[config.mk]
export PLATFORM = asap7
export DESIGN_NAME = frame_shiftregister
export DESIGN_NICKNAME = d
export VERILOG_FILES = /design/src/rtl/frame_shiftregister.sv
export SDC_FILE = /design/constraint.sdc
export NUM_CORES = 1
export LEC_CHECK = 0
export BUFFER_PORTS_ARGS = -buffer_cell BUFx2_ASAP7_75t_R
export CAP_MARGIN = 20
export CORE_ASPECT_RATIO = 2
export CORE_UTILIZATION = 50
export CORNER = BC
export DETAILED_ROUTE_END_ITERATION = 16
export PLACE_DENSITY = 0.8
export SKIP_CTS_REPAIR_TIMING = 1
export SYNTH_ARGS = -nofsm -noshare
export SYNTH_HDL_FRONTEND = slang
export SYNTH_SLANG_ARGS = --single-unit
export TNS_END_PERCENT = 10
[constraint.sdc]
# times in ps, capacitances in fF
create_clock -name clk -period 150 [get_ports clk]
set_input_delay 15 -clock clk [delete_from_list [all_inputs] [get_ports clk]]
set_output_delay 15 -clock clk [all_outputs]
set_load 3 [all_outputs]
[src/rtl/frame_shiftregister.sv]
// Frame-aware parallel-load shift register for the SPI datapath: per-frame bit order
// and length, self-counted frame end with a one-cycle frameDone. Optional PARITY_EN adds parityOut.
module frame_shiftregister #(
    parameter int WIDTH = 8,
    parameter int CNT_W = 4
) (
    input  logic             clk,
    input  logic             resetN,
    input  logic             peripheralClkEdge,
    input  logic             parallelLoad,
    input  logic [WIDTH-1:0] parallelDataIn,
    input  logic             serialDataIn,
    input  logic             msbFirst,
    input  logic [CNT_W-1:0] frameLen,
    output logic [WIDTH-1:0] parallelDataOut,
    output logic             serialDataOut,
    output logic             busy,
    output logic             frameDone,
    output logic             parityOut
);

    localparam logic [CNT_W-1:0] FULL_LEN = CNT_W'(WIDTH);

    logic [WIDTH-1:0] r_shreg;
    logic [CNT_W-1:0] r_cnt;
    logic [CNT_W-1:0] r_len;
    logic             r_msb;
    logic             r_busy;
    logic             r_done;

    logic [CNT_W-1:0] w_eff_len;
    logic             w_shift;
    logic             w_last;

    // Zero or oversize lengths fall back to a full-width frame.
    assign w_eff_len = (frameLen == '0 || frameLen > FULL_LEN) ? FULL_LEN : frameLen;
    assign w_shift   = !parallelLoad && peripheralClkEdge && r_busy;
    assign w_last    = (r_cnt == r_len - CNT_W'(1));

    always_ff @(posedge clk or negedge resetN) begin
        if (!resetN) begin
            r_shreg <= '0;
            r_cnt   <= '0;
            r_len   <= '0;
            r_msb   <= 1'b1;
            r_busy  <= 1'b0;
            r_done  <= 1'b0;
        end else begin
            r_done <= 1'b0;
            if (parallelLoad) begin
                r_shreg <= parallelDataIn;
                r_cnt   <= '0;
                r_len   <= w_eff_len;
                r_msb   <= msbFirst;
                r_busy  <= 1'b1;
            end else if (w_shift) begin
                if (r_msb) r_shreg <= {r_shreg[WIDTH-2:0], serialDataIn};
                else       r_shreg <= {serialDataIn, r_shreg[WIDTH-1:1]};
                r_cnt <= r_cnt + CNT_W'(1);
                if (w_last) begin
                    r_busy <= 1'b0;
                    r_done <= 1'b1;
                end
            end
        end
    end

`ifdef PARITY_EN
    logic r_parity;

    always_ff @(posedge clk or negedge resetN) begin
        if (!resetN)           r_parity <= 1'b0;
        else if (parallelLoad) r_parity <= 1'b0;
        else if (w_shift)      r_parity <= r_parity ^ serialDataIn;
    end

    assign parityOut = r_parity;
`else
    assign parityOut = 1'b0;
`endif

    assign parallelDataOut = r_shreg;
    assign serialDataOut   = r_msb ? r_shreg[WIDTH-1] : r_shreg[0];
    assign busy            = r_busy;
    assign frameDone       = r_done;

endmodule

==> results of run 1 <==
## registers in the layout, summed over array words and instances, names as in the netlist
register and count:
frameDone 1, r_cnt 4, parallelDataOut 8, busy 1, r_len 4, r_msb 1
## cells in the mapped netlist
cell and instances:
NAND2x1 6, AO222x2 1, OA211x2 9, INVx5 1, TIELOx1 1, OR3x1 2, AND3x1 9, NOR2x1 3
INVx3 1, TIEHIx1 1, BUFx3 1, OR4x1 1, XOR2x2 2, OA31x2 1, OR2x2 1, BUFx2 3
OA21x2 2, AOI211x1 1, INVx1 22, DFFASRHQNx1 19, XNOR2x2 2, NOR3x1 1, AOI21x1 7, AND2x2 13
OR4x2 1, AO221x1 2, AO21x1 18, XNOR2x1 1, OR3x4 1, BUFx6f 1, OR5x1 1
## where the power goes
part | total (W) | switching (W) | leakage [nW] | internal (W)
Clock | 0.0000935 | 0.0000577 | 0.174 | 0.0000357
Combinational | 0.000192 | 0.0000894 | 10.7 | 0.000102
Sequential | 0.000180 | 0.0000175 | 2.17 | 0.000162
Total | 0.000465 | 0.000165 | 13.1 | 0.000300
## critical path: cells and delay by family (launching register included)
| family | cells | cell delay [ps] |
|---|---|---|
| DFF | 1 | 53 |
| and+or+nand+nor | 2 | 48 |
| xor gates and xnor gates | 1 | 25 |
| buffers and inverters | 1 | 21 |
## area by class of cell
class / instances / area (um^2) / area share
tie cells: 20 / 0.875 / 0.0351
repair buffers: 55 / 4.55 / 0.183
well taps: 60 / 1.75 / 0.0703
multi-input cells: 85 / 9.10 / 0.365
clock buffers: 4 / 0.292 / 0.0117
inverters: 24 / 1.14 / 0.0457
flip-flops and latches: 19 / 7.20 / 0.289
## how the worst max path moves through the flow
stage | endpoint | slack [ps] | cells after the start
6_report | r_cnt[3]$_DFFE_PN0P_ | -6 | 4
5_1_grt | r_cnt[3]$_DFFE_PN0P_ | -8 | 4
4_1_cts | busy | -14 | 3
3_5_place_dp | parallelDataOut[1]$_DFFE_PN0P_ | -3 | 4
3_3_place_gp | parallelDataOut[1]$_DFFE_PN0P_ | 0.9 | 4
2_1_floorplan | parallelDataOut[1]$_DFFE_PN0P_ | 2 | 4
## metrics by stage
step	hold slack, ps	instance area [um^2]	total power [W]	setup TNS [ps]
6_report	2.25	24.9	0.000465	-31.6
3_3_place_gp	24.4	22.9	0.000352	0
2_1_floorplan	-10.8	18.6	0.000307	0
3_5_place_dp	24.3	22.9	0.000355	-6.00
4_1_cts	-13.5	23.2	0.000444	-38.9
5_1_grt	1.90	24.9	0.000479	-55.2
## placed cells by master, fill, tap and decap left out, types with 2 or more instances in the layout
| cell | count |
|---|---|
| BUFx2 | 42 |
| INVx1 | 22 |
| DFFASRHQNx1 | 19 |
| TIEHIx1 | 19 |
| AO21x1 | 18 |
| BUFx3 | 12 |
| AND2x2 | 11 |
| AND3x1 | 9 |
| OA211x2 | 9 |
| AOI21x1 | 7 |
| NAND2x1 | 5 |
| BUFx6f | 5 |
| NOR2x1 | 3 |
| OA21x2 | 2 |
| XOR2x2 | 2 |
| XNOR2x2 | 2 |
| OR3x1 | 2 |
| AO221x1 | 2 |
| AND2x4 | 2 |
## cells by family (layout without fill, tap and decap cells)
| logic type | count (synthesis) | count (layout) | share of synthesized area |
|---|---|---|---|
| and+or+nand+nor | 39 | 39 | 0.202 |
| other | 2 | 20 | 0.00491 |
| xor gates and xnor gates | 5 | 5 | 0.0459 |
| DFF | 19 | 19 | 0.405 |
| buffers and inverters | 29 | 83 | 0.0893 |
| AOI/OAI and AO/OA | 41 | 41 | 0.253 |
## metal layers
layer,track usage,wire (um),vias up
M4,0.0236,33,18
M3,0.167,217,71
M1,-,-,574
M7,0,0,-
M5,0.0195,13,0
M6,0,0,0
M2,0.140,111,786
==> impl_metrics.env, run 1 <==
export IMPL_status="complete, but fails checks"
export IMPL_violations="setup timing"
export IMPL_r2r_slack_ps=-6
export IMPL_drt_iter0_drc=34
export IMPL_fmax_ghz=6.40
export IMPL_crit_chain="BUFx3, OR5x1, XOR2x2, AND2x2"
export IMPL_synth_cell_types=31
export IMPL_dieArea_um2=64.9
export IMPL_pre_cts_slack_ps=-2.69
export IMPL_slew_viol_final=0
export IMPL_yosysTopAreaCellShare=0.405
export IMPL_ys_ff_latch=19
export IMPL_endpoint_kind="flip-flop"
export IMPL_cts_made_buffers=3
export IMPL_grt_pass1_wl_um=604
export IMPL_r2r_start="busy$_DFFE_PN0P_"
export IMPL_initial_core_util=0.529
export IMPL_num_fill_cells=172
export IMPL_antenna_left=0
export IMPL_die_w_um=6.22
export IMPL_placeableCoreArea_um2=33.7
export IMPL_drive_gt1_frac=0.459
export IMPL_dp_cells=247
export IMPL_rr_worst_depth=4
export IMPL_rows=30
export IMPL_power_density_nw_per_um2=18700
export IMPL_setup_viol=8
export IMPL_critPathArrivalTime_ps=180
export IMPL_whs_path_depth=4
export IMPL_htreeDepth=1
export IMPL_fin_util=0.739
export IMPL_critPathSlowestCell="DFFASRHQNx1"
export IMPL_drt_pass1_iter_count=4
export IMPL_syn_to_final_growth_pct=39.9
export IMPL_maxCapViolations=0
export IMPL_max_slew_worst_pin_slew_ps=50.8
export IMPL_routed_wl_um=376
export IMPL_critPathLaunch="busy$_DFFE_PN0P_"
export IMPL_grt_start_max_net_pins=20
export IMPL_viasPerCell=5.43
export IMPL_stdcell_count=267
export IMPL_crit_required_ps=174
export IMPL_synth_seq_area_share=0.405
export IMPL_detail_route_wl_per_cell_um=1.41
export IMPL_remaining_drc_errors=0
export IMPL_holdPathEnd="parallelDataOut[6]$_DFFE_PN0P_"
export IMPL_root_buffer="BUFx2"
export IMPL_hp_start="parallelDataIn[6]"
export IMPL_yosysTopAreaCell="DFFASRHQNx1"
export IMPL_period_share=1.04
export IMPL_synth_avg_cell_area_um2=0.132
export IMPL_synth_area_um2=17.8
export IMPL_slowest_delay_ps=53
export IMPL_nets=226
export IMPL_clock_latency_ps=33
export IMPL_dp_hpwl_um=295
export IMPL_via_count=1449
export IMPL_tritoncts="built"
export IMPL_io_buffers=28
export IMPL_rsz0062_at_grt="true"
export IMPL_yosys_top_cells_area="DFFASRHQNx1, AO21x1, AND2x2, OA211x2, INVx1"
export IMPL_max_vdd_ir_drop_mv=7.60
export IMPL_yosysWarnings=1
export IMPL_cp_start_kind="flip-flop"
export IMPL_grt_overflow=0
export IMPL_synthCells=135
export IMPL_grt_pass1_vias=1425
export IMPL_p_leak_nw=13.1
export IMPL_max_slew_margin=0.841
export IMPL_path_clk_slew_ps=24
export IMPL_groute_usage_overall=0.0731
export IMPL_final_hold_viol_count=0
export IMPL_worstSetupPathType="reg -> reg"
export IMPL_clock_path_buffers=2
export IMPL_ios=30
export IMPL_finalWeightedCongestion=0.529
export IMPL_r2r_end="r_cnt[3]$_DFFE_PN0P_"
export IMPL_fin_skew_ps=2.48
export IMPL_antenna_cells=0
export IMPL_holdCritPathClass="in -> reg"
export IMPL_crit_fanout=4
export IMPL_fin_crit_ps=156
export IMPL_clkSinkCount=19
export IMPL_fp_dieH_um=10.4
export IMPL_finalWorstSetupSlack_ps=-6.18
Power figures use the tool's default switching activity.
==> inputs of run 2 (changes only) <==
--- a/config.mk
+++ b/config.mk
@@ -8,6 +8,7 @@
 export BUFFER_PORTS_ARGS = -buffer_cell BUFx2_ASAP7_75t_R
 export CAP_MARGIN = 20
 export CORE_ASPECT_RATIO = 2
+export CORE_MARGIN = 1
 export CORE_UTILIZATION = 50
 export CORNER = BC
 export DETAILED_ROUTE_END_ITERATION = 16
==> constraint.sdc (replaced) <==
# times in ps, capacitances in fF
create_clock -name clk -period 155 [get_ports clk]
set_input_delay 15.5 -clock clk [delete_from_list [all_inputs] [get_ports clk]]
set_output_delay 15.5 -clock clk [all_outputs]
set_load 3 [all_outputs]
==> run 2 against run 1 <==
The flow still finishes with violations (setup timing). Clock skew increased by 0.67 ps. Fmax decreased by 2.5%. Combinational power decreased by 9%. First-iteration DRC count increased by 32%. Sequential share of layout area increased by 0.93 points. Highest routed layer unchanged.
==> impl_metrics.env, run 2 (synthesis gave the netlist of run 1 again) <==
export IMPL_status="complete, but fails checks"
export IMPL_violations="setup timing"
export IMPL_setup_viol=3
export IMPL_worstSetupPathType="reg -> reg"
export IMPL_finalWorstSetupSlack_ps=-5.20
export IMPL_max_slew_worst_pin_slew_ps=51.6
export IMPL_dp_hpwl_um=292
export IMPL_rsz0062_at_grt="true"
export IMPL_endpoint_kind="flip-flop"
export IMPL_root_buffer="BUFx2"
export IMPL_clkSinkCount=19
export IMPL_whs_ps=2.40
export IMPL_largest_reg_flops=8
export IMPL_mostFrequentLayoutCells="BUFx2, INVx1, DFFASRHQNx1, TIEHIx1, AO21x1"
export IMPL_p_leak_nw=12.1
export IMPL_crit_fanout=6
export IMPL_cts_made_buffers=3
export IMPL_pre_cts_slack_ps=0.636
export IMPL_grt_start_max_net_pins=20
export IMPL_io_buffers=28
export IMPL_via_count=1422
export IMPL_fin_skew_ps=3.15
export IMPL_groute_usage_overall=0.0717
export IMPL_rows=30
export IMPL_ios=30
export IMPL_grt_pass1_vias=1354
export IMPL_routed_wl_um=377
export IMPL_final_common_cell="BUFx2"
export IMPL_slew_viol_final=0
export IMPL_critPathSlowestCell="DFFASRHQNx1"
export IMPL_path_clk_slew_ps=25
export IMPL_viasPerCell=5.45
export IMPL_antenna_cells=0
export IMPL_drt_iter0_drc=45
export IMPL_dp_cells=242
export IMPL_die_w_um=6.22
export IMPL_crit_chain="BUFx3, BUFx6f, AND2x2, AO21x1, OA211x2, AOI21x1"
export IMPL_clock_path_buffers=2
export IMPL_tritoncts="built"
export IMPL_finalWeightedCongestion=0.538
export IMPL_fp_dieH_um=10.4
export IMPL_maxCapViolations=0
export IMPL_cp_start_kind="flip-flop"
export IMPL_remaining_drc_errors=0
export IMPL_fin_crit_ps=160
export IMPL_critPathArrivalTime_ps=182
export IMPL_antenna_left=0
export IMPL_clock_latency_ps=34
export IMPL_initial_core_util=0.529
export IMPL_htreeDepth=1
export IMPL_power_density_nw_per_um2=18200
export IMPL_drive_gt1_frac=0.443
export IMPL_holdCritPathClass="in -> reg"
export IMPL_max_vdd_ir_drop_mv=4.87
export IMPL_final_hold_viol_count=0
export IMPL_placeableCoreArea_um2=33.7
export IMPL_stdcell_count=261
export IMPL_syn_to_final_growth_pct=35.5
export IMPL_nets=220
export IMPL_grt_overflow=0
export IMPL_period_share=1.03
export IMPL_dieArea_um2=64.9
export IMPL_grt_pass1_wl_um=590
export IMPL_fmax_ghz=6.24
export IMPL_fin_util=0.716
export IMPL_detail_route_wl_per_cell_um=1.44
export IMPL_slowest_delay_ps=48
export IMPL_drt_pass1_iter_count=4
export IMPL_crit_required_ps=176
export IMPL_max_slew_margin=0.839
## run 2: changes by cell type in the layout (fill, tap and decap cells not counted)
cell	change
BUFx3	-4
AND2x4	-1
BUFx2	+1
AND2x2	+1
BUFx6f	-3
## run 2: where the power goes
group	switching (W)	internal [W]
Clock	0.0000565	0.0000346
Combinational	0.0000835	0.0000906
Sequential	0.0000177	0.000157
Total	0.000158	0.000282
## run 2: area by class of cell
cell class	instances	area, um^2
clock buffer	4	0.292
timing repair buffer	49	3.83
fill	188	9.55
tap	60	1.75
inverter	24	1.14
tie	20	0.875
sequential	19	7.20
multi-input combinational	85	9.04
## run 2: metal layers
metal	routed length (um)	global-route usage	share of wire
M2	105	0.131	0.28
M3	221	0.168	0.59
M4	36	0.0215	0.095
M5	14	0.0214	0.037
M6	0	0	0
M7	0	0	0
## run 2: worst paths after layout
path / depth (start not counted) / start / slack (ps) / end
min in group asynchronous: 3 / resetN / 3 / parallelDataOut[5]$_DFFE_PN0P_
worst min-delay path: 4 / parallelDataIn[6] / 2 / parallelDataOut[6]$_DFFE_PN0P_
worst max register to register: 6 / r_msb$_DFFE_PN1P_ / -5 / parallelDataOut[6]$_DFFE_PN0P_
max in group asynchronous: 4 / resetN / 112 / frameDone$_DFF_PN0_
worst min register to register: 1 / r_len[3]$_DFFE_PN0P_ / 47 / r_len[3]$_DFFE_PN0P_
worst max-delay path: 6 / r_msb$_DFFE_PN1P_ / -5 / parallelDataOut[6]$_DFFE_PN0P_
## run 2: critical path, delay by kind of cell (launching register included)
family / cells / cell delay, ps
simple gates: 1 / 14
flops: 1 / 48
compound gates: 3 / 49
buf+inv: 2 / 36
## run 2: stage by stage
| stage | power [W] | setup TNS [ps] | area [um^2] |
|---|---|---|---|
| after floorplan | 0.000297 | 0 | 18.6 |
| after global placement | 0.000335 | 0 | 22.5 |
| after detailed placement | 0.000337 | 0 | 22.5 |
| after CTS | 0.000425 | -12.0 | 22.7 |
| after global routing | 0.000454 | -21.8 | 24.1 |
| final | 0.000440 | -9.71 | 24.1 |
==> inputs of run 3 (changes only) <==
--- a/config.mk
+++ b/config.mk
@@ -13,6 +13,7 @@
 export CORNER = BC
 export DETAILED_ROUTE_END_ITERATION = 16
 export PLACE_DENSITY = 0.8
+export SETUP_SLACK_MARGIN = 10.0
 export SKIP_CTS_REPAIR_TIMING = 1
 export SYNTH_ARGS = -nofsm -noshare
 export SYNTH_HDL_FRONTEND = slang
==> run 3 against run 2 <==
The run still ends with setup timing unresolved. Largest power group is now combinational cells. Critical path depth fell by 2. Sequential power barely moved. Setup slack improved by 2.9 ps. Utilization rose by 0.39 points. Clock skew fell by 0.37 ps. Count of clock-buffer cells in the layout did not move. Sequential cell count did not move.
==> impl_metrics.env, run 3 (synthesis gave the netlist of run 1 again) <==
export IMPL_status="complete, but fails checks"
export IMPL_violations="setup timing"
export IMPL_drt_pass1_iter_count=4
export IMPL_hp_start="frameLen[0]"
export IMPL_power_density_nw_per_um2=18200
export IMPL_remaining_drc_errors=0
export IMPL_holdPathEnd="r_len[0]$_DFFE_PN0P_"
export IMPL_path_clk_slew_ps=24
export IMPL_maxCapViolations=0
export IMPL_grt_pass1_vias=1401
export IMPL_p_leak_nw=12.2
export IMPL_syn_to_final_growth_pct=36.3
export IMPL_regArea_um2=7.20
export IMPL_max_vdd_ir_drop_mv=4.53
export IMPL_finalWeightedCongestion=0.494
export IMPL_max_slew_margin=0.818
export IMPL_critPathArrivalTime_ps=142
export IMPL_largest_reg_flops=8
export IMPL_cts_made_buffers=3
export IMPL_fin_skew_ps=2.78
export IMPL_htreeDepth=1
export IMPL_fp_dieH_um=10.4
export IMPL_placeableCoreArea_um2=33.7
export IMPL_mostFrequentLayoutCells="BUFx2, INVx1, DFFASRHQNx1, TIEHIx1, AO21x1"
export IMPL_detail_route_wl_per_cell_um=1.49
export IMPL_grt_overflow=0
export IMPL_rr_worst_depth=6
export IMPL_root_buffer="BUFx2"
export IMPL_drt_iter0_drc=51
export IMPL_crit_fanout=3
export IMPL_grt_start_max_net_pins=20
export IMPL_worstSetupPathType="reg -> out"
export IMPL_clock_path_buffers=2
export IMPL_r2r_start="r_msb$_DFFE_PN1P_"
export IMPL_clkSinkCount=19
export IMPL_initial_core_util=0.529
export IMPL_whs_path_depth=3
export IMPL_stdcell_count=263
export IMPL_endpoint_kind="primary output"
export IMPL_multi_input_area_um2=9.05
export IMPL_viasPerCell=5.45
export IMPL_rows=30
export IMPL_io_buffers=28
export IMPL_final_hold_viol_count=0
export IMPL_final_common_cell="BUFx2"
export IMPL_r2r_slack_ps=0.3
export IMPL_fmax_ghz=6.36
export IMPL_crit_required_ps=140
export IMPL_critPathLaunch="r_msb$_DFFE_PN1P_"
export IMPL_grt_pass1_wl_um=615
export IMPL_clock_latency_ps=34
export IMPL_via_count=1434
export IMPL_nets=222
export IMPL_cp_start_kind="flip-flop"
export IMPL_dieArea_um2=64.9
export IMPL_die_w_um=6.22
export IMPL_dp_cells=245
export IMPL_r2r_end="parallelDataOut[0]$_DFFE_PN0P_"
export IMPL_holdCritPathClass="in -> reg"
export IMPL_finalWorstSetupSlack_ps=-2.31
export IMPL_max_slew_worst_pin_slew_ps=58.3
export IMPL_tritoncts="built"
export IMPL_antenna_left=0
export IMPL_slew_viol_final=0
export IMPL_whs_ps=2.21
export IMPL_num_fill_cells=190
export IMPL_dp_hpwl_um=317
export IMPL_ios=30
export IMPL_period_share=1.01
export IMPL_groute_usage_overall=0.0757
export IMPL_setup_viol=1
export IMPL_fin_crit_ps=157
export IMPL_rsz0062_at_grt="true"
export IMPL_routed_wl_um=393
export IMPL_drive_gt1_frac=0.453
export IMPL_antenna_cells=0
-- run 3: cell types whose count changed in the layout (fill, tap and decap cells not counted) --
cell and change:
AND3x1 -1, BUFx3 +3, BUFx6f -1, AND3x2 +1
-- run 3: layer usage --
layer,part of all wire,routed length (um),up-vias,GRT usage
M2,0.25,97,762,0.126
M6,0,0,0,0
M7,0,0,-,0
M5,0.033,13,0,0.0296
M4,0.10,41,16,0.0250
M1,-,-,567,-
M3,0.61,240,89,0.179
-- run 3: worst max-delay path by stage --
stage	end	slack [ps]
after floorplan	parallelDataOut[1]$_DFFE_PN0P_	10
after global placement	busy$_DFFE_PN0P_	7
after detailed placement	busy$_DFFE_PN0P_	5
after CTS	serialDataOut	-7
after global routing	serialDataOut	-7
final	serialDataOut	-2
-- run 3: layout make-up --
type                    instances  area share
clock buffers                   4      0.0120
repair buffers                 51       0.163
tie cells                      20      0.0361
flip-flops and latches         19       0.297
well taps                      60      0.0721
multi-input cells              85       0.373
inverters                      24      0.0469
-- run 3: metrics by stage --
stage	setup TNS [ps]	area (um^2)	utilization	setup slack [ps]	power [W]
floorplan	0	18.6	-	9.62	0.000297
global placement	0	22.8	0.676	7.32	0.000338
detailed placement	0	22.8	0.676	4.75	0.000341
CTS	-7.08	23.1	0.685	-6.83	0.000430
global route	-15.9	24.3	0.720	-7.31	0.000455
finish	-2.31	24.3	0.720	-2.31	0.000441
-- run 3: power breakdown --
| group | switching [W] | internal (W) |
|---|---|---|
| logic | 0.0000843 | 0.0000913 |
| clock network | 0.0000567 | 0.0000345 |
| registers | 0.0000172 | 0.000157 |
| total | 0.000158 | 0.000283 |
-- run 3: worst max-delay path, cell delays in order (launching register included) --
cell and delay, ps:
DFFASRHQNx1 49, BUFx3 19, NAND2x1 8, OA21x2 18, BUFx6f 12
